==> src/rtl/dl_bus_sequencer_if.sv <==
// Bus bundle between the request logic / pad ring and dl_bus_sequencer.
// Build option: DL_BUS_WAIT_STATE_EN adds the nWAIT input.
interface dl_bus_sequencer_if #(
    parameter int unsigned ADDR_W = 16
);
    logic              Test1;
    logic              cpu_req;
    logic              cpu_we;
    logic              cpu_src;
    logic [ADDR_W-1:0] cpu_addr;
    logic              dma_req;
    logic              dma_we;
    logic [ADDR_W-1:0] dma_addr;
    logic [7:0]        DL;
`ifdef DL_BUS_WAIT_STATE_EN
    logic              nWAIT;
`endif
    logic [ADDR_W-1:0] A;
    logic              nRD;
    logic              nWR;
    logic              ExtOE;
    logic              Res_to_DL;
    logic              DataOut;
    logic              cpu_ack;
    logic              dma_ack;
    logic              owner;
    logic [7:0]        rdata;

    // Sequencer side.
    modport slave (
`ifdef DL_BUS_WAIT_STATE_EN
        input  nWAIT,
`endif
        input  Test1, cpu_req, cpu_we, cpu_src, cpu_addr, dma_req, dma_we, dma_addr, DL,
        output A, nRD, nWR, ExtOE, Res_to_DL, DataOut, cpu_ack, dma_ack, owner, rdata
    );

    // Requester / pad-ring side.
    modport master (
`ifdef DL_BUS_WAIT_STATE_EN
        output nWAIT,
`endif
        output Test1, cpu_req, cpu_we, cpu_src, cpu_addr, dma_req, dma_we, dma_addr, DL,
        input  A, nRD, nWR, ExtOE, Res_to_DL, DataOut, cpu_ack, dma_ack, owner, rdata
    );
endinterface

==> src/rtl/dl_bus_sequencer.sv <==
// Memory-cycle sequencer for the internal/external data bus mux, CPU vs DMA arbitration.
// Build option: DL_BUS_WAIT_STATE_EN stretches STROBE while nWAIT is low.
module dl_bus_sequencer #(
    parameter int unsigned       ADDR_W    = 16,
    parameter logic [ADDR_W-1:0] IDLE_ADDR = {ADDR_W{1'b1}}
) (
    input logic               CLK,
    input logic               nRESET,
    dl_bus_sequencer_if.slave bus
);
    typedef enum logic [2:0] {StIdle, StAddr, StStrobe, StSample, StDone} state_e;

    state_e            r_state;
    logic              r_owner;
    logic              r_we;
    logic              r_src;
    logic [ADDR_W-1:0] r_a;
    logic              r_nrd;
    logic              r_nwr;
    logic              r_ext_oe;
    logic              r_res_to_dl;
    logic              r_data_out;
    logic              r_cpu_ack;
    logic              r_dma_ack;
    logic [7:0]        r_rdata;

    logic              w_sel_dma;
    logic              w_grant;
    logic              w_sel_we;
    logic              w_sel_src;
    logic [ADDR_W-1:0] w_sel_addr;
    logic              w_strobe_hold;

    // In DONE the requester just acked is stale, so only the other port may chain.
    assign w_sel_dma  = (r_state == StDone) ? ~r_owner : bus.dma_req;
    assign w_grant    = ~bus.Test1 & ((r_state == StDone) ? (r_owner ? bus.cpu_req : bus.dma_req)
                                                          : (bus.cpu_req | bus.dma_req));
    assign w_sel_we   = w_sel_dma ? bus.dma_we : bus.cpu_we;
    assign w_sel_src  = w_sel_dma ? 1'b0 : bus.cpu_src;
    assign w_sel_addr = w_sel_dma ? bus.dma_addr : bus.cpu_addr;

`ifdef DL_BUS_WAIT_STATE_EN
    assign w_strobe_hold = ~bus.nWAIT;
`else
    assign w_strobe_hold = 1'b0;
`endif

    always_ff @(posedge CLK or negedge nRESET) begin
        if (!nRESET) begin
            r_state     <= StIdle;
            r_owner     <= 1'b0;
            r_we        <= 1'b0;
            r_src       <= 1'b0;
            r_a         <= IDLE_ADDR;
            r_nrd       <= 1'b1;
            r_nwr       <= 1'b1;
            r_ext_oe    <= 1'b0;
            r_res_to_dl <= 1'b0;
            r_data_out  <= 1'b0;
            r_cpu_ack   <= 1'b0;
            r_dma_ack   <= 1'b0;
            r_rdata     <= 8'h00;
        end else begin
            r_cpu_ack <= 1'b0;
            r_dma_ack <= 1'b0;
            case (r_state)
                StIdle, StDone: begin
                    if (w_grant) begin
                        r_state <= StAddr;
                        r_owner <= w_sel_dma;
                        r_we    <= w_sel_we;
                        r_src   <= w_sel_src;
                        r_a     <= w_sel_addr;
                    end else begin
                        r_state <= StIdle;
                        r_a     <= IDLE_ADDR;
                    end
                end
                StAddr: begin
                    r_state <= StStrobe;
                    if (r_we) begin
                        r_nwr       <= 1'b0;
                        r_ext_oe    <= ~bus.Test1;
                        r_res_to_dl <= ~r_src;
                        r_data_out  <= r_src;
                    end else begin
                        r_nrd <= 1'b0;
                    end
                end
                StStrobe: begin
                    if (!w_strobe_hold) begin
                        r_state <= StSample;
                    end
                    // Test1 kills the external drive at once; the cycle itself still completes.
                    r_ext_oe <= r_ext_oe & ~bus.Test1;
                end
                StSample: begin
                    r_state     <= StDone;
                    r_nrd       <= 1'b1;
                    r_nwr       <= 1'b1;
                    r_ext_oe    <= 1'b0;
                    r_res_to_dl <= 1'b0;
                    r_data_out  <= 1'b0;
                    if (!r_we) begin
                        r_rdata <= bus.DL;
                    end
                    if (r_owner) begin
                        r_dma_ack <= 1'b1;
                    end else begin
                        r_cpu_ack <= 1'b1;
                    end
                end
                default: begin
                    r_state <= StIdle;
                    r_a     <= IDLE_ADDR;
                end
            endcase
        end
    end

    assign bus.A         = r_a;
    assign bus.nRD       = r_nrd;
    assign bus.nWR       = r_nwr;
    assign bus.ExtOE     = r_ext_oe;
    assign bus.Res_to_DL = r_res_to_dl;
    assign bus.DataOut   = r_data_out;
    assign bus.cpu_ack   = r_cpu_ack;
    assign bus.dma_ack   = r_dma_ack;
    assign bus.owner     = r_owner;
    assign bus.rdata     = r_rdata;
endmodule
==> src/flat_wrapper.sv <==
// flat-port wrapper written by rule: the top's interface ports become plain ports
module dl_bus_sequencer_flat 
#(
    parameter int unsigned       ADDR_W    = 16,
    parameter logic [ADDR_W-1:0] IDLE_ADDR = {ADDR_W{1'b1}}
)
  (CLK, nRESET, bus_Test1, bus_cpu_req, bus_cpu_we, bus_cpu_src, bus_cpu_addr, bus_dma_req, bus_dma_we, bus_dma_addr, bus_DL, bus_A, bus_nRD, bus_nWR, bus_ExtOE, bus_Res_to_DL, bus_DataOut, bus_cpu_ack, bus_dma_ack, bus_owner, bus_rdata);
  dl_bus_sequencer_if #(.ADDR_W(ADDR_W)) bus_i ();
  input logic CLK;
  input logic nRESET;
  input wire logic [$bits(bus_i.Test1)-1:0] bus_Test1;
  input wire logic [$bits(bus_i.cpu_req)-1:0] bus_cpu_req;
  input wire logic [$bits(bus_i.cpu_we)-1:0] bus_cpu_we;
  input wire logic [$bits(bus_i.cpu_src)-1:0] bus_cpu_src;
  input wire logic [$bits(bus_i.cpu_addr)-1:0] bus_cpu_addr;
  input wire logic [$bits(bus_i.dma_req)-1:0] bus_dma_req;
  input wire logic [$bits(bus_i.dma_we)-1:0] bus_dma_we;
  input wire logic [$bits(bus_i.dma_addr)-1:0] bus_dma_addr;
  input wire logic [$bits(bus_i.DL)-1:0] bus_DL;
  output wire logic [$bits(bus_i.A)-1:0] bus_A;
  output wire logic [$bits(bus_i.nRD)-1:0] bus_nRD;
  output wire logic [$bits(bus_i.nWR)-1:0] bus_nWR;
  output wire logic [$bits(bus_i.ExtOE)-1:0] bus_ExtOE;
  output wire logic [$bits(bus_i.Res_to_DL)-1:0] bus_Res_to_DL;
  output wire logic [$bits(bus_i.DataOut)-1:0] bus_DataOut;
  output wire logic [$bits(bus_i.cpu_ack)-1:0] bus_cpu_ack;
  output wire logic [$bits(bus_i.dma_ack)-1:0] bus_dma_ack;
  output wire logic [$bits(bus_i.owner)-1:0] bus_owner;
  output wire logic [$bits(bus_i.rdata)-1:0] bus_rdata;
  assign bus_i.Test1 = bus_Test1;
  assign bus_i.cpu_req = bus_cpu_req;
  assign bus_i.cpu_we = bus_cpu_we;
  assign bus_i.cpu_src = bus_cpu_src;
  assign bus_i.cpu_addr = bus_cpu_addr;
  assign bus_i.dma_req = bus_dma_req;
  assign bus_i.dma_we = bus_dma_we;
  assign bus_i.dma_addr = bus_dma_addr;
  assign bus_i.DL = bus_DL;
  assign bus_A = bus_i.A;
  assign bus_nRD = bus_i.nRD;
  assign bus_nWR = bus_i.nWR;
  assign bus_ExtOE = bus_i.ExtOE;
  assign bus_Res_to_DL = bus_i.Res_to_DL;
  assign bus_DataOut = bus_i.DataOut;
  assign bus_cpu_ack = bus_i.cpu_ack;
  assign bus_dma_ack = bus_i.dma_ack;
  assign bus_owner = bus_i.owner;
  assign bus_rdata = bus_i.rdata;
  dl_bus_sequencer #(.ADDR_W(ADDR_W), .IDLE_ADDR(IDLE_ADDR)) u_core (.CLK(CLK), .nRESET(nRESET), .bus(bus_i));
endmodule
==> config.mk <==
export PLATFORM = asap7
export DESIGN_NAME = dl_bus_sequencer_flat
export DESIGN_NICKNAME = d
export VERILOG_FILES = /design/src/rtl/dl_bus_sequencer_if.sv /design/src/rtl/dl_bus_sequencer.sv /design/src/flat_wrapper.sv
export SDC_FILE = /design/constraint.sdc
export NUM_CORES = 1
export LEC_CHECK = 0
export BUFFER_PORTS_ARGS = -buffer_cell BUFx2_ASAP7_75t_R
export CORE_MARGIN = 2
export CORE_UTILIZATION = 45
export CORNER = BC
export DETAILED_ROUTE_END_ITERATION = 6
export PLACE_DENSITY = 0.72
export SYNTH_ARGS = -nofsm -noshare
export SYNTH_HDL_FRONTEND = slang
export SYNTH_SLANG_ARGS = --single-unit
export TNS_END_PERCENT = 1
==> constraint.sdc <==
# times in ps, capacitances in fF
create_clock -name CLK -period 240 [get_ports CLK]
set_input_delay 12 -clock CLK [delete_from_list [all_inputs] [get_ports CLK]]
set_output_delay 12 -clock CLK [all_outputs]
set_load 3 [all_outputs]
==> out/results.ini, run 1 <==
[outcome]
status=complete, no violations

[critical_path]
arrival_ps=230
critPathBufInv=0
required_ps=267
slowest_stage=DFFASRHQNx1
worst-setup-path-type=reg2reg
worstSetupEndpointType=flip-flop
worstPathCellList=AND2x2 -> NAND2x2 -> OA21x2 -> OA33x2
critPathTopFamily=simple AND/OR/NAND/NOR gates
cp_max_fo=20
max_stage_delay_ps=63
critPathLaunchType=flip-flop

[cts]
clockBufferDepth=2
cts_buffers=5
cts_resized=0
htree_levels=2
root_buffer=BUFx2
cts_tree=built
insertion_delay_ps=39
clk_pin_slew_ps=27
cts_sinks=37

[power]
p_leak_nw=25.0
p_per_area_nw_per_um2=30800
ir_worst_vdd_v=0.00648

[timing]
finalClockSkew_ps=3.33
final.min_clock_period_ps=203
fmax_mhz=4920
tns_ps=0
drv_slew=0
rsz0062_at_grt=no
setup_viol=0
tightest_slew_ps=145
relSlewSlack=0.547
whs_ps=2.72
period_share=0.846
hold_viol=0

[floorplan]
dieHeight_um=12.8
coreArea_um2=72.8
io_pins=80
die_x_um=12.8
num_rows=31
start_util=0.476
die_area_um2=163

[final_layout]
nFillCells=429
nets=437
drive_gt1_frac=0.605
layout.cells.non_filler=452
layout_common_cells=99 x BUFx2, 71 x AND2x2, 39 x INVx1
syn2layout_area_growth_pct=27.0
diodes=0
layout_commonest_cell=BUFx2
fin_util=0.605

[synth]
synth_comb_area_leader=simple AND/OR/NAND/NOR gates
synth_compound_area_frac=0.231
ys_seq_area_frac=0.405
syn_avg_cell_area_um2=0.129
synth-seq-cells=37
yosys.area_share.simple=0.251
synth_xor_area_frac=0.00463
yosys.cell_types.count=25
synth_fa_ha_area_frac=0
yosys_warnings=1
synth_cells=268
syn_area_um2=34.7

[global_route]
use_m2=0.126
grt_max_degree=38
grt_usage=0.0628
grt_pass1_wl_um=1330
grt_pass1_vias=2709
grt_use_m4=0.0241
gr-total-overflow=0
grt-busiest-layer=M2
m3_usage=0.125

[route]
drc_errors=0
avgRoutedWirePerCell_um=1.85
dr.pass1.iters=4
wl_um=838
ant_nets=0
vias=2821
drt_iter0_markers=89
viasPerCell=6.24

[run]
maxCapViolations=0

[placement]
gp_routability_congestion=0.518
dp.cells=429
dpl.hpwl_um=625
port_buffers=79

[worst_hold_path]
worstHoldPathType=in2reg

## tightest hold or removal path, delay by kind of cell
family / cells / cell delay (ps)
buffers and inverters: 2 / 22
AOI/OAI and AO/OA: 1 / 12
and+or+nand+nor: 1 / 10
## synth_stat cells
library cell	instances	area share
AND2x2	71	0.18
INVx1	39	0.049
DFFASRHQNx1	37	0.40
OA21x2	37	0.11
OA33x2	16	0.067
AO21x1	12	0.030
BUFx2	12	0.025
AND3x1	11	0.028
NAND2x1	5	0.013
OAI22x1	4	0.017
BUFx3	3	0.0076
BUFx6f	3	0.013
OR3x1	3	0.0076
OR4x1	3	0.0088
NOR2x1	2	0.0050
AO221x1	1	0.0042
BUFx12f	1	0.0076
BUFx4f	1	0.0034
INVx4	1	0.0025
NAND2x2	1	0.0042
OA211x2	1	0.0034
OR2x2	1	0.0025
OR3x2	1	0.0029
TIEHIx1	1	0.0013
XOR2x2	1	0.0046
## per-layer routing
metal,share of wire,vias up,routed length [µm]
M4,0.11,54,91
M1,-,1094,-
M3,0.48,211,399
M7,0,-,0
M5,0.074,0,62
M2,0.34,1462,284
M6,0,0,0
## final timing paths
path	startpoint	endpoint	slack, ps	cells after the start
setup / recovery	u_core.r_state[0]	u_core.bus.A[13]	37	4
hold / removal	bus_DL[3]	u_core.bus.rdata[3]	3	4
setup reg to reg	u_core.r_state[0]	u_core.bus.A[13]	37	4
hold reg to reg	u_core.bus.Res_to_DL	u_core.bus.Res_to_DL	39	1
max in group asynchronous	nRESET	u_core.bus.A[5]	174	2
min in group asynchronous	nRESET	u_core.bus.owner	9	2
## final cells by class
cell class	count	area, µm²	share of cell area
Clock buffer	6	0.598	0.0136
Clock inverter	2	0.146	0.00331
Inverter	40	1.79	0.0407
Multi-Input combinational cell	170	16.9	0.383
Sequential cell	37	14.0	0.318
Tap cell	62	1.81	0.0410
Tie cell	37	1.62	0.0367
Timing Repair Buffer	98	7.20	0.164
## kinds of logic (layout without fill, tap and decap cells)
group,Yosys count,in the layout
simple gates,98,98
other cells,1,37
flops,37,37
compound gates,71,71
xor+xnor,1,1
buf+inv,60,146
## metrics by stage
step	area, µm²	worst slack [ps]	power [mW]
3_5_place_dp	42.2	42.5	1.23
2_1_floorplan	36.2	60.6	1.09
3_3_place_gp	42.2	44.6	1.22
5_1_grt	44.0	31.3	1.41
4_1_cts	44.0	37.9	1.37
6_report	44.0	36.9	1.36
## report_power, final
group	leakage, nW	internal (mW)	switching, mW	total (mW)
sequential	4.41	0.383	0.0526	0.436
combinational	20.0	0.374	0.406	0.780
clock	0.544	0.0610	0.0820	0.143
total	25.0	0.818	0.540	1.36
## sequential cells by signal, summed over array words and instances, names as in the netlist
name and count:
u_core.bus.cpu_ack 1, u_core.bus.A 16, u_core.bus.owner 1, u_core.bus.nWR 1, u_core.bus.dma_ack 1, u_core.bus.ExtOE 1
u_core.r_we 1, u_core.r_src 1, u_core.bus.nRD 1, u_core.bus.DataOut 1, u_core.bus.rdata 8, u_core.r_state 3
u_core.bus.Res_to_DL 1
## repair_timing
item	CTS	global route
setup buffers	0	0
hold endpoints to repair	28	1
hold buffers	14	1
Power figures use the tool's default switching activity.
==> inputs of run 2 (changes only) <==
--- a/config.mk
+++ b/config.mk
@@ -5,6 +5,7 @@
 export SDC_FILE = /design/constraint.sdc
 export NUM_CORES = 1
 export LEC_CHECK = 0
+export ABC_AREA = 1
 export BUFFER_PORTS_ARGS = -buffer_cell BUFx2_ASAP7_75t_R
 export CORE_MARGIN = 2
 export CORE_UTILIZATION = 45
==> constraint.sdc (replaced) <==
# times in ps, capacitances in fF
create_clock -name CLK -period 195 [get_ports CLK]
set_input_delay 9.75 -clock CLK [delete_from_list [all_inputs] [get_ports CLK]]
set_output_delay 9.75 -clock CLK [all_outputs]
set_load 3 [all_outputs]
==> out/results.ini, run 2 <==
[synth]
synth_cells=273  ; was 268
synthTopCellsByArea=DFFASRHQNx1 41%, AOI21x1 18%, NOR2x1 9.5%  ; was DFFASRHQNx1 40%, AND2x2 18%, OA21x2 11%
yosys.cell_count.top_type=INVx1  ; was AND2x2
ys_seq_area_frac=0.412  ; was 0.405
yosys.cell_types.count=22  ; was 25
syn_avg_cell_area_um2=0.125  ; was 0.129 µm²
yosys_warnings=1  ; unchanged
syn_area_um2=34.1  ; was 34.7 µm²
synth_top_area_frac=0.412  ; was 0.405
synthTopCellsByCount=73 x INVx1, 53 x AOI21x1, 37 x DFFASRHQNx1, 37 x NOR2x1  ; was 71 x AND2x2, 39 x INVx1, 37 x DFFASRHQNx1, 37 x OA21x2, 16 x OA33x2
ys_async_sr_fraction=1.00  ; unchanged
yosysTopAreaCell=DFFASRHQNx1  ; unchanged
synth_ff_type=DFFASRHQNx1  ; unchanged
synth-seq-cells=37  ; unchanged

[global_route]
grt_max_degree=33  ; was 38
grt_pass1_wl_um=1300  ; was 1330 µm
gr-total-overflow=0  ; unchanged
grt_pass1_vias=2713  ; was 2709
grt_usage=0.0606  ; was 0.0628

[floorplan]
num_rows=31  ; unchanged
die_x_um=12.7  ; was 12.8 µm
die_area_um2=161  ; was 163 µm²
coreArea_um2=72.3  ; was 72.8 µm²
dieHeight_um=12.7  ; was 12.8 µm
io_pins=80  ; unchanged
start_util=0.471  ; was 0.476

[run]
maxCapViolations=0  ; unchanged

[timing]
tns_ps=0  ; unchanged
rsz0062_at_grt=no  ; unchanged
finalClockSkew_ps=3.47  ; was 3.33 ps
relSlewSlack=0.508  ; was 0.547
period_share=0.966  ; was 0.846
fmax_mhz=5310  ; was 4920 MHz
final.min_clock_period_ps=188  ; was 203 ps
tightest_slew_ps=158  ; was 145 ps
drv_slew=0  ; unchanged
hold_viol=0  ; unchanged
setup_viol=0  ; unchanged

[cts]
clockBufferDepth=2  ; unchanged
clk_pin_slew_ps=29  ; was 27 ps
insertion_delay_ps=40  ; was 39 ps
cts_resized=0  ; unchanged
cts_tree=built  ; unchanged
cts_sinks=37  ; unchanged
htree_levels=2  ; unchanged
cts_buffers=5  ; unchanged
root_buffer=BUFx2  ; unchanged

[route]
drc_errors=0  ; unchanged
wl_um=797  ; was 838 µm
vias=2767  ; was 2821
drt_iter0_markers=58  ; was 89
dr.pass1.iters=4  ; unchanged
avgRoutedWirePerCell_um=1.54  ; was 1.85 µm
viasPerCell=5.36  ; was 6.24
m3_wirelength_um=367  ; was 399 µm
ant_nets=0  ; unchanged
wl_m4_um=94  ; was 91 µm
m2Wirelength_um=275  ; was 284 µm

[final_layout]
largest_reg_flops=16  ; unchanged
nFillCells=388  ; was 429
nets=501  ; was 437
layout_common_cells=140 x BUFx2, 73 x INVx1, 53 x AOI21x1  ; was 99 x BUFx2, 71 x AND2x2, 39 x INVx1
diodes=0  ; unchanged
layout_commonest_cell=BUFx2  ; unchanged
syn2layout_area_growth_pct=41.0  ; was 27.0%
drive_gt1_frac=0.370  ; was 0.605
layout.cells.non_filler=516  ; was 452

[power]
ir_worst_vdd_v=0.00804  ; was 0.00648 V
p_per_area_nw_per_um2=34400  ; was 30800 nW/µm²
p_leak_nw=23.6  ; was 25.0 nW

[critical_path]
arrival_ps=216  ; was 230 ps
slowest_stage=DFFASRHQNx1  ; unchanged
worstSetupEndpointType=flip-flop  ; unchanged
max_stage_delay_ps=52  ; was 63 ps
worstPathCellList=BUFx3 -> INVx1 -> AND3x1 -> NAND2x1 -> AO21x1  ; was AND2x2 -> NAND2x2 -> OA21x2 -> OA33x2
required_ps=223  ; was 267 ps
critPathTopFamily=simple AND/OR/NAND/NOR gates  ; unchanged
critPathBufInv=2  ; was 0
cp_max_fo=13  ; was 20
worst-setup-path-type=reg2reg  ; unchanged
critPathLaunchType=flip-flop  ; unchanged

[placement]
dp.cells=450  ; was 429
gp_routability_congestion=0.545  ; was 0.518
port_buffers=79  ; unchanged
dpl.hpwl_um=597  ; was 625 µm

[worst_hold_path]
worstHoldPathType=in2reg  ; unchanged

[outcome]
status=complete, no violations  ; unchanged

run 2: cell types whose count changed after synthesis, moves of 4 or more:
cell	before	now
AND2x2	71	0
AOI21x1	0	53
OA21x2	37	1
NOR2x1	2	37
INVx1	39	73
OA33x2	16	0
NAND2x1	5	14
BUFx2	12	4
OAI21x1	0	7
NAND2x2	1	5
run 2: worst paths after layout:
kind                                 startpoint                   end  slack, ps  cells past startpoint
max                           u_core.r_state[1]   u_core.bus.rdata[0]          7                      5
min                                 bus_cpu_src          u_core.r_src        0.9                      5
max reg2reg                   u_core.r_state[1]   u_core.bus.rdata[0]          7                      5
min reg2reg                u_core.bus.Res_to_DL  u_core.bus.Res_to_DL         39                      1
max in group asynchronous                nRESET       u_core.bus.A[7]        120                      3
min in group asynchronous                nRESET          u_core.r_src         16                      3
run 2: power breakdown:
group	internal, mW	leakage [nW]	switching, mW
Clock	0.0460	0.413	0.112
Combinational	0.379	18.9	0.582
Sequential	0.471	4.38	0.0624
Total	0.896	23.6	0.756
run 2: logic make-up (layout without fill, tap and decap cells):
| logic type | after synthesis | after routing | synth area share |
|---|---|---|---|
| AO/OA/AOI/OAI | 74 | 74 | 0.245 |
| other | 1 | 37 | 0.00128 |
| flip-flops | 37 | 37 | 0.412 |
| AND/OR/NAND/NOR | 73 | 73 | 0.198 |
| buffers and inverters | 88 | 233 | 0.144 |
run 2: layout make-up:
| type | instances | area (µm²) | share of cell area |
|---|---|---|---|
| Multi-Input combinational cell | 147 | 15.1 | 0.314 |
| Sequential cell | 37 | 14.0 | 0.292 |
| Timing Repair Buffer | 151 | 11.6 | 0.241 |
| Inverter | 74 | 3.27 | 0.0680 |
| Tap cell | 62 | 1.81 | 0.0376 |
| Tie cell | 37 | 1.62 | 0.0337 |
| Clock buffer | 5 | 0.365 | 0.00759 |
| Clock inverter | 3 | 0.262 | 0.00546 |
run 2: metal layers:
layer / up-vias / global-route usage / part of all wire
M6: 0 / 0 / 0
M2: 1431 / 0.123 / 0.35
M3: 149 / 0.117 / 0.46
M5: 0 / 0.0251 / 0.075
M4: 43 / 0.0316 / 0.12
M7: - / 0 / 0
M1: 1144 / - / -
run 2: worst min-delay path: stages:
cell     delay (ps)
BUFx2            11
BUFx2            12
AND3x1           11
NAND2x1           6
NAND2x1           6
run 2: stage by stage:
step | utilization | hold slack (ps) | power [mW] | cell area [µm²] | setup WS [ps]
3_3_place_gp | 0.597 | 33.7 | 1.47 | 43.1 | 11.2
2_1_floorplan | - | -16.0 | 1.24 | 35.6 | 10.5
3_5_place_dp | 0.597 | 34.1 | 1.47 | 43.1 | 13.0
4_1_cts | 0.658 | 0.0437 | 1.65 | 47.6 | 7.47
5_1_grt | 0.664 | 0.180 | 1.72 | 48.0 | 1.32
6_report | 0.664 | 0.917 | 1.65 | 48.0 | 6.60
run 2: repair_timing:
item,4_1_cts,5_1_grt
hold endpoints to repair,40,7
setup endpoints to repair,0,6
setup buffers,0,2
hold buffers,52,4
==> inputs of run 3 (changes only) <==
--- a/config.mk
+++ b/config.mk
@@ -11,7 +11,7 @@
 export CORE_UTILIZATION = 45
 export CORNER = BC
 export DETAILED_ROUTE_END_ITERATION = 6
-export PLACE_DENSITY = 0.72
+export PLACE_DENSITY = 0.75
 export SYNTH_ARGS = -nofsm -noshare
 export SYNTH_HDL_FRONTEND = slang
 export SYNTH_SLANG_ARGS = --single-unit
==> out/results.ini, run 3 (same netlist as run 2, synthesis figures left out) <==
[cts]
htree_levels=2  ; unchanged
insertion_delay_ps=39  ; was 40 ps
clk_pin_slew_ps=29  ; about the same
cts_resized=0  ; unchanged
clockBufferDepth=2  ; unchanged
root_buffer=BUFx2  ; unchanged
cts_tree=built  ; unchanged
cts_sinks=37  ; unchanged
cts_buffers=5  ; unchanged

[timing]
finalClockSkew_ps=3.53  ; was 3.47 ps
rsz0062_at_grt=no  ; unchanged
fin_ws_ps=6.20  ; was 6.60 ps
setup_viol=0  ; unchanged
final.min_clock_period_ps=189  ; was 188 ps
whs_ps=1.93  ; was 0.917 ps
tightest_slew_ps=91.9  ; was 158 ps
period_share=0.968  ; was 0.966
fmax_mhz=5300  ; was 5310 MHz
relSlewSlack=0.713  ; was 0.508
tns_ps=0  ; unchanged
drv_slew=0  ; unchanged
hold_viol=0  ; unchanged

[floorplan]
dieHeight_um=12.7  ; unchanged
die_x_um=12.7  ; unchanged
coreArea_um2=72.3  ; unchanged
num_rows=31  ; unchanged
io_pins=80  ; unchanged
die_area_um2=161  ; unchanged
start_util=0.471  ; unchanged

[route]
drc_errors=0  ; unchanged
m3_wirelength_um=378  ; was 367 µm
wl_m4_um=98  ; was 94 µm
wl_um=807  ; was 797 µm
avgRoutedWirePerCell_um=1.57  ; was 1.54 µm
m2Wirelength_um=287  ; was 275 µm
vias=2819  ; was 2767
viasPerCell=5.47  ; was 5.36
dr.pass1.iters=4  ; unchanged
ant_nets=0  ; unchanged
drt_iter0_markers=52  ; was 58

[placement]
gp_routability_congestion=0.542  ; was 0.545
pre_cts_ws_ps=5.29  ; was 13.0 ps
port_buffers=79  ; unchanged
dpl.hpwl_um=587  ; was 597 µm

[critical_path]
critPathLaunchType=flip-flop  ; unchanged
slowest_stage=DFFASRHQNx1  ; unchanged
arrival_ps=218  ; was 216 ps
worstReg2RegEnd=u_core.bus.rdata[0]  ; unchanged
worstPathCellList=BUFx3 -> INVx1 -> AND3x1 -> NAND2x1 -> AO21x1  ; unchanged
rr_startpoint=u_core.r_state[1]  ; unchanged
reg2reg_depth=5  ; unchanged
cp_max_fo=13  ; unchanged
reg2reg_slack_ps=6  ; was 7 ps
required_ps=224  ; was 223 ps
critPathBufInv=2  ; unchanged
worstSetupEndpointType=flip-flop  ; unchanged
max_stage_delay_ps=53  ; was 52 ps
critPathTopFamily=simple AND/OR/NAND/NOR gates  ; unchanged
worst-setup-path-type=reg2reg  ; unchanged

[final_layout]
nets=500  ; was 501
diodes=0  ; unchanged
syn2layout_area_growth_pct=40.6  ; was 41.0%
nFillCells=420  ; was 388
layout_common_cells=138 x BUFx2, 73 x INVx1, 53 x AOI21x1  ; was 140 x BUFx2, 73 x INVx1, 53 x AOI21x1
layout_commonest_cell=BUFx2  ; unchanged
largest_reg_flops=16  ; unchanged
drive_gt1_frac=0.369  ; was 0.370

[worst_hold_path]
min_from=bus_dma_addr[13]  ; was bus_cpu_src
hold-path-cell-count=6  ; was 5
worstHoldPathType=in2reg  ; unchanged
holdPathEnd=u_core.bus.A[13]  ; was u_core.r_src

[power]
p_int_uw=900  ; was 896 µW
p_leak_nw=23.4  ; was 23.6 nW
p_comb_frac=0.585  ; was 0.582
switching_share=0.456  ; was 0.458
ir_worst_vdd_v=0.00811  ; was 0.00804 V
clkPwrFrac=0.091  ; was 0.096
p_sw_uw=753  ; was 756 µW
power_frac_seq=0.324  ; was 0.323
p_per_area_nw_per_um2=34500  ; was 34400 nW/µm²

[global_route]
grt_usage=0.0601  ; was 0.0606
grt_pass1_vias=2708  ; was 2713
grt_pass1_wl_um=1290  ; was 1300 µm
gr-total-overflow=0  ; unchanged
grt_max_degree=21  ; was 33

[outcome]
status=complete, no violations  ; unchanged

[run]
maxCapViolations=0  ; unchanged

==> run 3: repair_timing <==
| item | in CTS | in global routing |
|---|---|---|
| setup buffers | 0 | 4 |
| setup endpoints to repair | 0 | 26 |
| hold buffers | 49 | 5 |
| endpoints found under the hold margin | 40 | 5 |
==> run 3: metal layers <==
metal / vias to the layer above / track usage / part of all wire
M6: 0 / 0 / 0
M2: 1477 / 0.118 / 0.36
M3: 155 / 0.118 / 0.47
M5: 0 / 0.0224 / 0.053
M4: 45 / 0.0357 / 0.12
M1: 1142 / - / -
M7: - / 0 / 0
==> run 3: worst min-delay path, stage by stage <==
cell and delay [ps]:
BUFx2 10, BUFx2 12, INVx1 5, AOI21x1 5
NOR2x1 7, AOI21x1 7
==> run 3: per-stage QoR <==
| step | utilization | instances | total power [mW] | cell area (µm²) |
|---|---|---|---|---|
| after global routing | 0.662 | 515 | 1.72 | 47.9 |
| final | 0.662 | 515 | 1.65 | 47.9 |
| after CTS | 0.652 | 506 | 1.64 | 47.2 |
| after global placement | 0.595 | 449 | 1.46 | 43.0 |
| after floorplan | - | 309 | 1.24 | 35.6 |
| after detailed placement | 0.595 | 449 | 1.47 | 43.0 |
==> run 3: worst max-delay path by stage <==
stage,startpoint,to,slack [ps],cells past startpoint
floorplan,u_core.r_state[0],u_core.bus.A[10],10,7
global placement,u_core.r_state[0],u_core.r_src,9,7
detailed placement,u_core.r_state[0],u_core.r_src,5,7
CTS,u_core.r_state[0],u_core.r_src,0.2,7
global route,u_core.r_state[0],u_core.bus.rdata[6],1,4
finish,u_core.r_state[1],u_core.bus.rdata[0],6,5
==> run 3: power by group through the flow <==
stage	Combinational [mW]	Sequential (mW)	Clock, mW
6_report	0.967	0.535	0.151
5_1_grt	1.02	0.542	0.163
4_1_cts	0.945	0.537	0.156
3_5_place_dp	0.921	0.547	0
3_3_place_gp	0.915	0.545	0
2_1_floorplan	0.705	0.534	0
==> run 3: final cells by class <==
cell class | instances | area (µm²) | share of cell area
multi-input cells | 147 | 15.1 | 0.315
flip-flops and latches | 37 | 14.0 | 0.293
repair buffers | 150 | 11.5 | 0.240
inverters | 74 | 3.27 | 0.0682
well taps | 62 | 1.81 | 0.0377
tie cells | 37 | 1.62 | 0.0338
clock buffers | 5 | 0.365 | 0.00761
clock inverters | 3 | 0.248 | 0.00518
